**config.mk**
```make
export PLATFORM = asap7
export DESIGN_NAME = frame_write_arbiter
export DESIGN_NICKNAME = d
export VERILOG_FILES = /design/src/rtl/tetris_gfx_pkg.sv /design/src/rtl/rr_arb2.sv /design/src/rtl/frame_write_arbiter.sv
export SDC_FILE = /design/constraint.sdc
export NUM_CORES = 1
export LEC_CHECK = 0
export BUFFER_PORTS_ARGS = -buffer_cell BUFx4_ASAP7_75t_R
export CAP_MARGIN = 40
export CELL_PAD_IN_SITES_DETAIL_PLACEMENT = 0
export CELL_PAD_IN_SITES_GLOBAL_PLACEMENT = 2
export CORE_ASPECT_RATIO = 1.5
export CORE_MARGIN = 1
export CORE_UTILIZATION = 26
export CORNER = BC
export DETAILED_ROUTE_END_ITERATION = 8
export PLACE_DENSITY_LB_ADDON = 0.1
export SLEW_MARGIN = 20
export SYNTH_ARGS = -nofsm -noshare
export SYNTH_HDL_FRONTEND = slang
export SYNTH_SLANG_ARGS = --single-unit
```
**constraint.sdc**
```tcl
# times in ps, capacitances in fF
create_clock -name clk -period 210 [get_ports clk]
set_input_delay 10.5 -clock clk [delete_from_list [all_inputs] [get_ports clk]]
set_output_delay 10.5 -clock clk [all_outputs]
set_load 1 [all_outputs]
```
**src/rtl/tetris_gfx_pkg.sv**
```systemverilog
`default_nettype none
// ============================================================================
// Module   : tetris_gfx_pkg
// Purpose  : Shared screen geometry and frame-write arbiter state encodings.
// Revision : 1.0 - initial release
// ============================================================================
package tetris_gfx_pkg;

    localparam int H_ACTIVE = 640;
    localparam int V_ACTIVE = 480;
    localparam int COORD_W  = 11;

    // Arbiter FSM encoding
    localparam logic [1:0] ARB_IDLE  = 2'd0;
    localparam logic [1:0] ARB_START = 2'd1;
    localparam logic [1:0] ARB_CLEAR = 2'd2;

endpackage
`default_nettype wire

```
**src/rtl/rr_arb2.sv**
```systemverilog
`default_nettype none
// ============================================================================
// Module   : rr_arb2
// Purpose  : Two-way round-robin arbiter with a last-grant pointer.
// Revision : 1.0 - initial release
// ============================================================================
module rr_arb2 (
    input  logic       clk,
    input  logic       reset,
    input  logic       en,
    input  logic [1:0] req,
    output logic [1:0] grant
);

    // 1 means requester 1 was granted most recently, so requester 0 wins ties
    logic last_q;
    logic last_d;

    // Grant a lone requester directly; on a tie grant the one not served last
    always_comb begin
        grant = 2'b00;
        if (en) begin
            if (req == 2'b11) begin
                grant = last_q ? 2'b01 : 2'b10;
            end else begin
                grant = req;
            end
        end
        last_d = last_q;
        if (grant[1]) begin
            last_d = 1'b1;
        end else if (grant[0]) begin
            last_d = 1'b0;
        end
    end

    // Last-grant pointer register
    always_ff @(posedge clk) begin
        if (reset) begin
            last_q <= 1'b1;
        end else begin
            last_q <= last_d;
        end
    end

endmodule
`default_nettype wire

```
**src/rtl/frame_write_arbiter.sv**
```systemverilog
`default_nettype none
// ============================================================================
// Module   : frame_write_arbiter
// Purpose  : Shares the frame-buffer write port between the clear sweep and
//            two round-robin draw requesters.
// Revision : 1.0 - initial release
// ============================================================================
module frame_write_arbiter
    import tetris_gfx_pkg::*;
#(
    parameter int                 COLOR_W  = 3,
    parameter logic [COLOR_W-1:0] BG_COLOR = '0
) (
    input  logic               clk,
    input  logic               reset,
    input  logic               clear_req,
    output logic               clear_rst,
    input  logic [10:0]        clear_x,
    input  logic [10:0]        clear_y,
    input  logic               clear_done,
    input  logic [1:0]         draw_req,
    input  logic [10:0]        draw_x0,
    input  logic [10:0]        draw_y0,
    input  logic [10:0]        draw_x1,
    input  logic [10:0]        draw_y1,
    input  logic [COLOR_W-1:0] draw_color0,
    input  logic [COLOR_W-1:0] draw_color1,
    output logic [1:0]         draw_grant,
    output logic               wr_en,
    output logic [10:0]        wr_x,
    output logic [10:0]        wr_y,
    output logic [COLOR_W-1:0] wr_color,
    output logic               busy
);

    logic [1:0]         state_q, state_d;
    logic               clear_pending_q, clear_pending_d;
    logic               wr_en_q, wr_en_d;
    logic [10:0]        wr_x_q, wr_x_d;
    logic [10:0]        wr_y_q, wr_y_d;
    logic [COLOR_W-1:0] wr_color_q, wr_color_d;
    logic               arb_en;
    logic               sweep_in_range;

    // Draws are only served when no clear is starting or queued
    assign arb_en = (state_q == ARB_IDLE) && !clear_req && !clear_pending_q && !reset;

    rr_arb2 u_rr_arb2 (
        .clk   (clk),
        .reset (reset),
        .en    (arb_en),
        .req   (draw_req),
        .grant (draw_grant)
    );

    assign clear_rst      = reset || (state_q == ARB_START);
    assign busy           = (state_q == ARB_START) || (state_q == ARB_CLEAR);
    assign sweep_in_range = (clear_x < COORD_W'(H_ACTIVE)) && (clear_y < COORD_W'(V_ACTIVE));

    // Clear sequencing; a request during a clear queues exactly one more
    always_comb begin
        state_d         = state_q;
        clear_pending_d = clear_pending_q;
        case (state_q)
            ARB_IDLE: begin
                if (clear_req || clear_pending_q) begin
                    state_d         = ARB_START;
                    clear_pending_d = 1'b0;
                end
            end
            ARB_START: begin
                state_d = ARB_CLEAR;
                if (clear_req) clear_pending_d = 1'b1;
            end
            ARB_CLEAR: begin
                if (clear_done) state_d = ARB_IDLE;
                if (clear_req) clear_pending_d = 1'b1;
            end
            default: state_d = ARB_IDLE;
        endcase
    end

    // Next write: granted draw in IDLE, in-range sweep point in CLEAR
    always_comb begin
        wr_en_d    = 1'b0;
        wr_x_d     = wr_x_q;
        wr_y_d     = wr_y_q;
        wr_color_d = wr_color_q;
        if (state_q == ARB_IDLE) begin
            if (draw_grant[0]) begin
                wr_en_d    = 1'b1;
                wr_x_d     = draw_x0;
                wr_y_d     = draw_y0;
                wr_color_d = draw_color0;
            end else if (draw_grant[1]) begin
                wr_en_d    = 1'b1;
                wr_x_d     = draw_x1;
                wr_y_d     = draw_y1;
                wr_color_d = draw_color1;
            end
        end else if (state_q == ARB_CLEAR) begin
            wr_en_d    = sweep_in_range;
            wr_x_d     = clear_x;
            wr_y_d     = clear_y;
            wr_color_d = BG_COLOR;
        end
    end

    // State and write-port registers
    always_ff @(posedge clk) begin
        if (reset) begin
            state_q         <= ARB_IDLE;
            clear_pending_q <= 1'b0;
            wr_en_q         <= 1'b0;
            wr_x_q          <= '0;
            wr_y_q          <= '0;
            wr_color_q      <= '0;
        end else begin
            state_q         <= state_d;
            clear_pending_q <= clear_pending_d;
            wr_en_q         <= wr_en_d;
            wr_x_q          <= wr_x_d;
            wr_y_q          <= wr_y_d;
            wr_color_q      <= wr_color_d;
        end
    end

    assign wr_en    = wr_en_q;
    assign wr_x     = wr_x_q;
    assign wr_y     = wr_y_q;
    assign wr_color = wr_color_q;

endmodule
`default_nettype wire

```
; After elaboration in Yosys (flattened, before gate mapping)
; Cells that the tools add are included.
; Widths: inputs -> output; s select.
[word_totals]
register_bits = 30
input_bits = 78
out_inout_bits = 30
[op_classes]
n_lt_le_gt_ge = 2
n_eq_ne = 7
mux = 25
reduce_logical = 18
[ops]
columns = operator, n
row1 = $mux 11, 8
row2 = $mux 3, 4
row3 = $lt 11x10->1 const B, 1
row4 = $lt 11x9->1 const B, 1
row5 = $mux 2, 5
row6 = $mux 1, 6
row7 = $pmux 2 s3, 1
row8 = $eq 2x2->1 const B, 2
row9 = $logic_and 1x1->1, 4
row10 = $ne 2x1->1 const B, 2
row11 = $reduce_and 2->1, 2
row12 = $reduce_bool 2->1, 2
row13 = $reduce_or 2->1, 2
row14 = $logic_not 1->1, 3
row15 = $logic_or 1x1->1, 3
row16 = $ne 3x3->1 const B, 1
row17 = $reduce_and 3->1, 1
row18 = $eq 2x1->1 const B, 1
row19 = $logic_not 2->1, 1
row20 = $ne 2x2->1 const B, 1
row21 = $pmux 1 s2, 1

; Depth between registers and ports, before layout
; Gate-level depths: netlist of the first run.
[depth]
word_depth = 8
ltp_mapped = 7
mapped_depth_nobuf = 4

; Modules after synthesis
; From an unflattened synthesis of the first run, not the netlist that was laid out.
[unflattened]
cells_unflattened = 213
hier_area_um2 = 25.865
[modules_own_cells]
columns = mod, instances, cells_each, area_each_um2
row1 = frame_write_arbiter, 1, 205, 24.932
row2 = rr_arb2, 1, 8, 0.933

; Least setup slack after synthesis of the first run
; No wires, ideal clock.
[synth_timing]
kind = register to register
startpoint = register state_q[0]
endpoint = register wr_color_q[0], in the netlist wr_color[0]
setup_ps = 15.1
arrival_ps = 173.1
path_slack_ps = 21.8
stages_incl_launch_ff = 7
n_path_buf = 2
period_less_slack_ps = 188.2
cell_sequence = DFFHQNx1 > AND2x4 > AND4x1 > BUFx3 > BUFx3 > AND3x1 > OA31x2
[synth_between]
elab_chain_cells = 7
word_cells_on_any_way = 11
cone_classes = eq/ne (2) / mux (3) / reduce/logical (6)
[synth_rtl]
columns = item, line
row1 = "start, declared", frame_write_arbiter.sv:36  ; logic [1:0] state_q, state_d;
row2 = "start signal, assigned", frame_write_arbiter.sv:119  ; state_q <= state_d;
row3 = $logic_not 2->1, "frame_write_arbiter.sv:46, frame_write_arbiter.sv:89"
row4 = $logic_and 1x1->1 (3 in a row), frame_write_arbiter.sv:46  ; assign arb_en = (state_q == ARB_IDLE) && !clear_req && !clear_pending_q && !reset;
row5 = $mux 2, rr_arb2.sv:22  ; if (en) begin
row6 = $ne 3x3->1 (no source line) or $mux 3 (tied branches), -
row7 = $reduce_and 2->1 (no source line) or $mux 3 (tied branches), -
row8 = "end signal, assigned", frame_write_arbiter.sv:124  ; wr_color_q <= wr_color_d;
row9 = "end, declared", frame_write_arbiter.sv:41  ; logic [COLOR_W-1:0] wr_color_q, wr_color_d;
; Parallel ways exist; a longest one is shown, timed or not.
; A chain may end at the register's enable or synchronous reset.

; Worst setup path in the final report of the first run
[layout_timing]
startpoint = register state_q[1]
endpoint = output busy
[layout_between]
elab_chain_cells = 2
word_cells_on_any_way = 3
cone_classes = eq/ne (2) / reduce/logical (1)
[layout_rtl]
columns = item, line
row1 = $eq 2x1->1 or $eq 2x2->1 (tied branches), frame_write_arbiter.sv:57  ; assign busy = (state_q == ARB_START) || (state_q == ARB_CLEAR);
row2 = $logic_or 1x1->1 (*), frame_write_arbiter.sv:57
row3 = "end, declared", frame_write_arbiter.sv:33  ; output logic busy
; Every way passes the cells marked *; elsewhere a longest branch is shown, timed or not.

==> run summary, run 1 <==
Total grt overflow -> 0
Buf/Inv on CP -> 5
Area taken by multi-input logic gates -> 18.2 um^2
Via count -> 2901
Hold crit path type -> input pin to flop
Critical path's largest stage delay -> 44 ps
Vias per cell -> 6.06
Post-Route Setup TNS -> 0 ps
Row cnt -> 48
Status -> completed
Total CTS buffers -> 5
CP Capture Type -> primary output
Final Skew -> 2.35 ps
Root buf cell -> BUFx4
Yosys reg bits -> 30
Post-synthesis average cell area -> 0.115 um^2
Max Fclk -> 5.14 GHz
Yosys cell types -> 27
Die area -> 166 um^2
Most used cell, CP -> BUFx3
CTS sink cnt -> 30
Post-Synthesis Cells -> 265
CP max FO -> 5
Worst hold stages -> 3
Detail Placement HPWL -> 745 um
Pwr Density -> 15700 nW/um^2
Pre-CTS WS -> 19.5 ps
Slew @ Worst Pin -> 72.9 ps
N_diodes -> 0
Clock slew at reported path FFs -> 15 ps
Drt first pass iters -> 3
Die Height -> 15.3 um
Fin. Hold Viols -> 0
Hold endpoint -> wr_color[0]$_SDFFE_PP0P_
Worst r2r dst -> wr_color[1]$_SDFFE_PP0P_
Maximum number of pins on one net before global-route repair -> 27
Final setup vio count -> 0
Crit start category -> flop
Drt drc -> 0
Commonest non-fill, non-tap cell in the layout -> BUFx4
Worst R2R Setup Slack -> 19 ps
Iter 0 DRT Violations -> 22
Fraction of layout cells with a size suffix above 1 -> 0.621
Clock Tree Buf Depth -> 2
Peak supply drop -> 4.46 mV
Core Area -> 114 um^2
Critical Path, Cell by Cell -> BUFx3 -> BUFx3 -> INVx1 -> NAND2x1 -> BUFx3 -> NAND2x1 -> BUFx4
Gpl congestion -> 0.546
H-tree lvl count -> 2
Critical R2R Launch -> state_q[1]$_SDFFE_PP0P_
Antenna-violating nets left -> 0
Tmin final -> 195 ps
WS Path Type -> flop to primary output
Seq/Total Area, Yosys -> 0.287
IO Port Bufs -> 107
Synth Cell Area -> 30.5 um^2
Routed wire length -> 979 um
CTS tree -> done
Filler cells -> 665
Async SR Flop Fraction -> 0
Most frequent cells in the layout -> BUFx4, OA21x2, INVx1, DFFHQNx1, AO21x1
I/O Pins -> 108
Setup ws final -> 15.4 ps
Mapped Nets -> 343
Arr. time, crit path -> 184 ps
Crit share post-route -> 0.927
Synth-to-layout area growth -> 48.7%
First-pass GRT wire length -> 1490 um
Top FF cell, synth -> DFFHQNx1
Worst skew pair latency -> 41 ps
CP max-delay cell -> DFFHQNx2
Worst rel slew slack -> 0.772
Worst Hold Launch -> draw_color0[0]
Starting Density -> 0.268
Chip width -> 10.8 um
R2R cell count -> 6
Avg WL per Cell -> 2.04 um
Leakage -> 0.0305 uW
RSZ-0062 raised after global routing -> false
CP top delay family -> buffers and inverters
FF+latch area -> 8.76 um^2
Vias in the first global route -> 3040
Nets -> 460
Total GRT Usage -> 0.0725
Warnings, synthesis -> 1
Maxcap violations -> 0
Slew Limit Fails -> 0
Crit path required time -> 200 ps
==> final cells by class <==
class	count	share of cell area
inverter	33	0.0318
multi-input combinational	178	0.401
timing repair buffer	134	0.291
tap	96	0.0617
clock buffer	8	0.0206
sequential	30	0.193
==> per-stage QoR <==
stage | area, um^2 | hold slack (ps) | cells | utilization | total power [uW]
floorplan | 30.5 | 5.23 | 265 | - | 427
CTS | 45.2 | 0.386 | 477 | 0.396 | 719
global placement | 43.6 | 27.0 | 460 | 0.382 | 530
finish | 45.4 | 1.69 | 479 | 0.398 | 713
global route | 45.4 | 0.0739 | 479 | 0.398 | 738
detailed placement | 43.6 | 26.8 | 460 | 0.382 | 530
==> routing by layer <==
layer	routed length (um)	track usage	part of all wire	up-vias
M2	358	0.138	0.37	1512
M5	72	0.0361	0.074	0
M6	0	0	0	0
M3	480	0.153	0.49	151
M1	-	-	-	1176
M7	0	0	0	-
M4	67	0.0258	0.068	62
==> cells by family (layout without fill, tap and decap cells) <==
family | after synthesis | in the layout | share of synthesized area
flip-flops | 30 | 30 | 0.287
AND/OR/NAND/NOR | 66 | 66 | 0.204
AO/OA/AOI/OAI | 112 | 112 | 0.392
buffers and inverters | 57 | 175 | 0.117
==> worst register-to-register path: stages (launching register included) <==
cell	delay (ps)
DFFHQNx2	44
BUFx3	19
NAND2x2	9
OR4x2	61
OA21x2	28
OA31x2	16
BUFx2	13
==> what timing repair did <==
action	4_1_cts	5_1_grt
hold endpoints to repair	6	0
pin swaps	0	1
gates resized for setup	2	0
endpoints found under the setup margin	2	1
setup buffers	2	2
hold buffers	8	0
==> flip-flops by register name (all words and copies together) (netlist names) <==
name	count
u_rr_arb2.last_q	1
state_q	2
wr_x	11
wr_y	11
wr_color	3
clear_pending_q	1
wr_en	1
==> Yosys cell counts (3+ instances only) <==
cell type,number,area [um^2]
OR3x1,22,1.92
OA21x2,57,5.82
NAND2x1,3,0.262
BUFx2,14,1.02
BUFx3,6,0.525
AND4x1,3,0.306
INVx1,33,1.44
AO32x1,21,2.45
OA31x2,3,0.656
DFFHQNx1,30,8.75
OR2x2,23,2.01
OA211x2,3,0.350
AND3x1,3,0.262
BUFx6f,4,0.583
AO21x1,24,2.10
==> worst max path at each step <==
stage	from	to	cells after the start	slack, ps
floorplan	state_q[0]$_SDFFE_PP0P_	wr_color[0]$_SDFFE_PP0P_	6	22
global placement	state_q[1]$_SDFFE_PP0P_	wr_color[2]$_SDFFE_PP0P_	5	22
detailed placement	state_q[1]$_SDFFE_PP0P_	wr_y[7]$_SDFFE_PP0P_	4	20
CTS	state_q[1]$_SDFFE_PP0P_	draw_grant[1]	4	5
global route	state_q[1]$_SDFFE_PP0P_	busy	7	9
finish	state_q[1]$_SDFFE_PP0P_	busy	7	15
==> power by group <==
part / internal (uW) / switching (uW) / total [uW]
Sequential: 245 / 6.04 / 251
Combinational: 167 / 108 / 275
Clock: 106 / 79.9 / 186
No activity file was read; power rests on OpenSTA's default activity.
==> run 2, diff against run 1 <==
--- a/config.mk
+++ b/config.mk
@@ -11,10 +11,11 @@
 export CELL_PAD_IN_SITES_GLOBAL_PLACEMENT = 2
 export CORE_ASPECT_RATIO = 1.5
 export CORE_MARGIN = 1
-export CORE_UTILIZATION = 26
+export CORE_UTILIZATION = 28
 export CORNER = BC
 export DETAILED_ROUTE_END_ITERATION = 8
 export PLACE_DENSITY_LB_ADDON = 0.1
+export RECOVER_POWER = 50
 export SLEW_MARGIN = 20
 export SYNTH_ARGS = -nofsm -noshare
 export SYNTH_HDL_FRONTEND = slang
==> constraint.sdc (replaced) <==
# times in ps, capacitances in fF
create_clock -name clk -period 210 [get_ports clk]
set_input_delay 52.5 -clock clk [delete_from_list [all_inputs] [get_ports clk]]
set_output_delay 52.5 -clock clk [all_outputs]
set_load 1 [all_outputs]
==> run 2 against run 1 <==
  * Global-route usage increased by 0.56 points
  * Worst setup slack worse by 22 ps
  * Maximum frequency decreased by 10%
  * The run now ends with negative setup slack unresolved
  * Highest routed layer unchanged
==> run summary, run 2 (synthesized netlist as in run 1, its figures left out) <==
Status -> complete, but fails checks
Failing checks -> negative setup slack
Die Height -> 14.8 um (-3.2%)
CTS sink cnt -> 30 (unchanged)
Non-Filler Instances -> 471 (-1.7%)
CTS tree -> done
Pre-CTS WS -> 0.212 ps (-19.3 ps)
Maxcap violations -> 0 (unchanged)
Synth-to-layout area growth -> 47.6%
Root buf cell -> BUFx4
Tmin final -> 216 ps (+21.7 ps)
Slew Limit Fails -> 0 (unchanged)
M4 WL post-DR -> 65 um (-3.0%)
Clock slew at reported path FFs -> 15 ps (about the same)
Final hold slack -> 34.7 ps (+33.0 ps)
Final core occ -> 0.419 (+0.0210)
Arr. time, crit path -> 164 ps (-20 ps)
IO Port Bufs -> 107 (unchanged)
Slew @ Worst Pin -> 60.2 ps (-12.8 ps)
Pwr Density -> 15500 nW/um^2 (-1.2%)
WL M2 -> 354 um (-1.1%)
Crit path required time -> 158 ps (-42 ps)
WS Path Type -> flop to primary output
Filler cells -> 641 (-3.6%)
Core Area -> 108 um^2 (-5.7%)
Most frequent cells in the layout -> BUFx4, OA21x2, INVx1, DFFHQNx1, AO21x1
H-tree lvl count -> 2 (unchanged)
Via count -> 2964 (+2.2%)
First-pass GRT wire length -> 1480 um (-1.2%)
Crit share post-route -> 1.03 (+0.103)
Leakage -> 0.0305 uW (about the same)
# hold bufs at CTS -> 0 (-8)
Vias in the first global route -> 2972 (-2.2%)
DR WL M3 -> 499 um (+4.0%)
Worst rel slew slack -> 0.812 (+0.0399)
Max Fclk -> 4.62 GHz (-10%)
Fin. Hold Viols -> 0 (unchanged)
Peak supply drop -> 2.96 mV (-34%)
I/O Pins -> 108 (unchanged)
Gpl congestion -> 0.547 (+0.13%)
Routed wire length -> 980 um (+0.10%)
Drt first pass iters -> 4 (+1)
Area post-placement -> 43.9 um^2 (+0.74%)
Vias per cell -> 6.29 (+3.9%)
Total CTS buffers -> 5 (unchanged)
Commonest non-fill, non-tap cell in the layout -> BUFx4
Total GRT Usage -> 0.0781 (+0.00562)
FF+latch area -> 8.75 um^2 (-0.17%)
Total grt overflow -> 0 (unchanged)
Maximum number of pins on one net before global-route repair -> 26 (-3.7%)
Nets -> 454 (-1.3%)
Avg WL per Cell -> 2.08 um (+1.8%)
N_diodes -> 0 (unchanged)
Cell area after layout -> 45.1 um^2 (-0.71%)
Drt drc -> 0 (unchanged)
RSZ-0062 raised after global routing -> true
CP max FO -> 4 (-1)
Final setup vio count -> 3 (+3)
Area taken by multi-input logic gates -> 18.3 um^2 (+0.32%)
Final Skew -> 1.72 ps (-0.630 ps)
Antenna-violating nets left -> 0 (unchanged)
CP Capture Type -> primary output
Number of cells after detailed placement -> 461 (+0.22%)
Chip width -> 10.5 um (-3.0%)
Fraction of layout cells with a size suffix above 1 -> 0.618 (-0.00337)
Setup ws final -> -6.24 ps (-21.7 ps)
Detail Placement HPWL -> 729 um (-2.3%)
Starting Density -> 0.284 (+0.0161)
Crit start category -> flop
Hold crit path type -> input pin to flop
Row cnt -> 47 (-2.1%)
Die area -> 156 um^2 (-6.0%)
Worst skew pair latency -> 41 ps (about the same)
Iter 0 DRT Violations -> 50 (+130%)
Clock Tree Buf Depth -> 2 (unchanged)
## run 2: cell types whose count changed in the layout (fill, tap and decap cells not counted)
cell	previous run	this run
BUFx4f	1	3
DFFHQNx2	1	0
BUFx3	18	15
BUFx4	112	110
INVx1	33	32
DFFHQNx1	29	30
NAND2x2	1	2
BUFx12	1	0
INVx2	0	1
BUFx6f	1	5
NAND2x1	3	2
BUFx2	9	3
## run 2: what timing repair did
item | CTS | global route
setup buffers | 2 | 0
pin swaps | 4 | 0
resized for setup | 6 | 1
setup endpoints to repair | 4 | 3
## run 2: layer usage
metal  track usage  share of wire
M5          0.0353          0.061
M2           0.151           0.36
M3           0.167           0.51
M6               0              0
M7               0              0
M4          0.0253          0.066
## run 2: power by group
| part | switching, uW | internal, uW | total (uW) |
|---|---|---|---|
| clock network | 81.5 | 91.2 | 173 |
| registers | 6.05 | 245 | 251 |
| logic | 109 | 166 | 276 |
| total | 197 | 502 | 699 |
## run 2: worst paths after layout
kind | start | slack, ps | endpoint | cells past startpoint
worst max-delay path | state_q[1]$_SDFFE_PP0P_ | -6 | draw_grant[1] | 4
worst min-delay path | clear_done | 35 | state_q[1]$_SDFFE_PP0P_ | 3
worst max register to register | state_q[0]$_SDFFE_PP0P_ | 19 | wr_x[7]$_SDFFE_PP0P_ | 5
worst min register to register | wr_y[10]$_SDFFE_PP0P_ | 44 | wr_y[10]$_SDFFE_PP0P_ | 2
## run 2: cell type report
class	count	area share
multi-input cells	178	0.406
repair buffers	128	0.288
flip-flops and latches	30	0.194
well taps	94	0.0608
inverters	33	0.0324
clock buffers	8	0.0191
## run 2: worst max-delay path, cell delays in order (launching register included)
cell      delay [ps]
DFFHQNx1          42
AND2x4            17
AND4x2            29
OA211x2           22
BUFx6f            12
## run 2: per-stage QoR
stage	setup TNS (ps)	power (uW)
2_1_floorplan	0	427
3_5_place_dp	0	534
6_report	-15.2	699
5_1_grt	-35.4	722
3_3_place_gp	0	533
4_1_cts	-19.6	706
==> run 3, diff against run 2 <==
--- a/config.mk
+++ b/config.mk
@@ -10,7 +10,7 @@
 export CELL_PAD_IN_SITES_DETAIL_PLACEMENT = 0
 export CELL_PAD_IN_SITES_GLOBAL_PLACEMENT = 2
 export CORE_ASPECT_RATIO = 1.5
-export CORE_MARGIN = 1
+export CORE_MARGIN = 1.2
 export CORE_UTILIZATION = 28
 export CORNER = BC
 export DETAILED_ROUTE_END_ITERATION = 8
==> run 3 against run 2 <==
  * The flow still finishes with violations (negative setup slack)
  * Critical endpoint unchanged
  * Sequential cell count unchanged
  * Highest routed layer unchanged
  * Clock power decreased by 16%
  * Non-clock buffer count is the same
  * Maximum frequency increased by 1.0%
  * Sequential share of layout area increased by 0.063 points
  * Clock skew decreased by 0.14 ps
  * Largest power group unchanged
  * Global-route usage fell by 0.56 points
==> run summary, run 3 (synthesized netlist as in run 1, its figures left out) <==
Status -> complete, but fails checks
Failing checks -> negative setup slack
Critical path's largest stage delay -> 44 ps (+2 ps)
Pre-CTS WS -> 5.58 ps (+5.37 ps)
Critical Path, Cell by Cell -> AND2x4 -> AND4x1 -> OA211x2 -> BUFx6f
Worst Hold Launch -> clear_done
# hold bufs at CTS -> 0 (unchanged)
WL M2 -> 367 um (+3.7%)
Worst hold stages -> 3 (unchanged)
Worst R2R Setup Slack -> 24 ps (+4 ps)
Setup ws final -> -4.05 ps (+2.19 ps)
M4 WL post-DR -> 79 um (+22%)
Clock slew at reported path FFs -> 14 ps (about the same)
Most frequent cells in the layout -> BUFx4, OA21x2, INVx1, DFFHQNx1, AO21x1
Starting Density -> 0.290 (+0.00617)
Die area -> 166 um^2 (+6.6%)
Filler cells -> 635 (-0.94%)
Worst r2r dst -> wr_y[2]$_SDFFE_PP0P_
DR WL M3 -> 488 um (-2.2%)
Drt drc -> 0 (unchanged)
R2R cell count -> 6 (+1)
CTS sink cnt -> 30 (unchanged)
Chip width -> 10.9 um (+3.8%)
Top Metal Used -> M5
Final core occ -> 0.426 (+0.00772)
Avg WL per Cell -> 2.15 um (+3.2%)
Slew @ Worst Pin -> 68.7 ps (+8.58 ps)
Crit path required time -> 158 ps (about the same)
Vias per cell -> 6.16 (-2.0%)
Max Fclk -> 4.67 GHz (+1.0%)
Crit share post-route -> 1.02 (-0.0104)
Vias in the first global route -> 2937 (-1.2%)
Final setup vio count -> 3 (unchanged)
Worst skew pair latency -> 41 ps (about the same)
Leakage -> 0.0304 uW (-0.18%)
Crit start category -> flop
Drt first pass iters -> 3 (-1)
Detail Placement HPWL -> 736 um (+1.0%)
Slew Limit Fails -> 0 (unchanged)
Row cnt -> 46 (-2.1%)
Antenna-violating nets left -> 0 (unchanged)
CP top delay family -> flip-flops
Via count -> 2885 (-2.7%)
Total GRT Usage -> 0.0726 (-0.00557)
Cell area after layout -> 44.9 um^2 (-0.32%)
Core Area -> 105 um^2 (-2.1%)
Total grt overflow -> 0 (unchanged)
CP Capture Type -> primary output
Buf/Inv on CP -> 1 (unchanged)
Worst rel slew slack -> 0.785 (-0.0268)
First-pass GRT wire length -> 1490 um (+1.1%)
Critical R2R Launch -> state_q[0]$_SDFFE_PP0P_
Fin. Hold Viols -> 0 (unchanged)
CP max-delay cell -> DFFHQNx1
N_diodes -> 0 (unchanged)
Final Skew -> 1.58 ps (-0.140 ps)
Fraction of layout cells with a size suffix above 1 -> 0.617 (-0.00102)
Gpl congestion -> 0.555 (+1.4%)
I/O Pins -> 108 (unchanged)
Arr. time, crit path -> 162 ps (-2 ps)
Routed wire length -> 1010 um (+2.6%)
Die Height -> 15.2 um (+2.7%)
Peak supply drop -> 3.41 mV (+15%)
Commonest non-fill, non-tap cell in the layout -> BUFx4
Maxcap violations -> 0 (unchanged)
Area post-placement -> 43.8 um^2 (-0.20%)
Clock Tree Buf Depth -> 2 (unchanged)
Hold crit path type -> input pin to flop
RSZ-0062 raised after global routing -> true
Total CTS buffers -> 5 (unchanged)
Synth-to-layout area growth -> 47.2%
Root buf cell -> BUFx4
CP max FO -> 3 (-1)
CTS tree -> done
Tmin final -> 214 ps (-2.19 ps)
IO Port Bufs -> 107 (unchanged)
Iter 0 DRT Violations -> 63 (+26%)
Maximum number of pins on one net before global-route repair -> 26 (unchanged)
H-tree lvl count -> 2 (unchanged)
Nets -> 454 (unchanged)
WS Path Type -> flop to primary output
Pwr Density -> 15000 nW/um^2 (-3.5%)
Hold endpoint -> state_q[1]$_SDFFE_PP0P_
-- run 3: changes by cell type in the layout (fill, tap and decap cells not counted), sizes merged --
cell and delta:
BUF -1
-- run 3: layer usage --
metal  up-vias  GRT usage
M1        1163          -
M2        1510      0.133
M3         151      0.153
M4          61     0.0310
M5           0     0.0366
M6           0          0
M7           -          0
-- run 3: worst max path at each step --
| stage | from | endpoint | slack, ps | depth (start not counted) |
|---|---|---|---|---|
| after CTS | state_q[1]$_SDFFE_PP0P_ | draw_grant[1] | -8 | 4 |
| after global placement | reset | wr_x[4]$_SDFFE_PP0P_ | 7 | 6 |
| after global routing | state_q[1]$_SDFFE_PP0P_ | draw_grant[1] | -9 | 4 |
| final | state_q[1]$_SDFFE_PP0P_ | draw_grant[1] | -4 | 4 |
| after detailed placement | reset | wr_x[4]$_SDFFE_PP0P_ | 6 | 6 |
| after floorplan | state_q[0]$_SDFFE_PP0P_ | draw_grant[1] | 3 | 5 |
-- run 3: final cells by class --
type | count | area, um^2 | area share
multi-input cells | 178 | 18.3 | 0.406
well taps | 92 | 2.68 | 0.0597
clock buffers | 7 | 0.656 | 0.0146
flip-flops and latches | 30 | 8.75 | 0.195
inverters | 33 | 1.47 | 0.0328
repair buffers | 128 | 13.1 | 0.292
-- run 3: tightest hold or removal path: stages --
cell and delay, ps:
BUFx4 14, OA21x2 15, NOR2x1 6
-- run 3: where the power goes --
| part | switching, uW | internal (uW) | total [uW] |
|---|---|---|---|
| Sequential | 6.12 | 245 | 251 |
| Combinational | 109 | 167 | 276 |
| Clock | 75.7 | 69.2 | 145 |
-- run 3: stage by stage --
step	power, uW	std cells	TNS [ps]	hold slack, ps
after floorplan	427	265	0	44.9
after global placement	533	458	0	43.1
after detailed placement	534	458	0	43.4
after CTS	679	467	-18.9	33.5
after global routing	695	468	-26.8	33.1
final	672	468	-7.20	35.2
-- run 3: what timing repair did --
item / CTS / global route
endpoints found under the setup margin: 3 / 3
setup buffers: 2 / 1
pin swaps: 4 / 3
resized for setup: 6 / 2
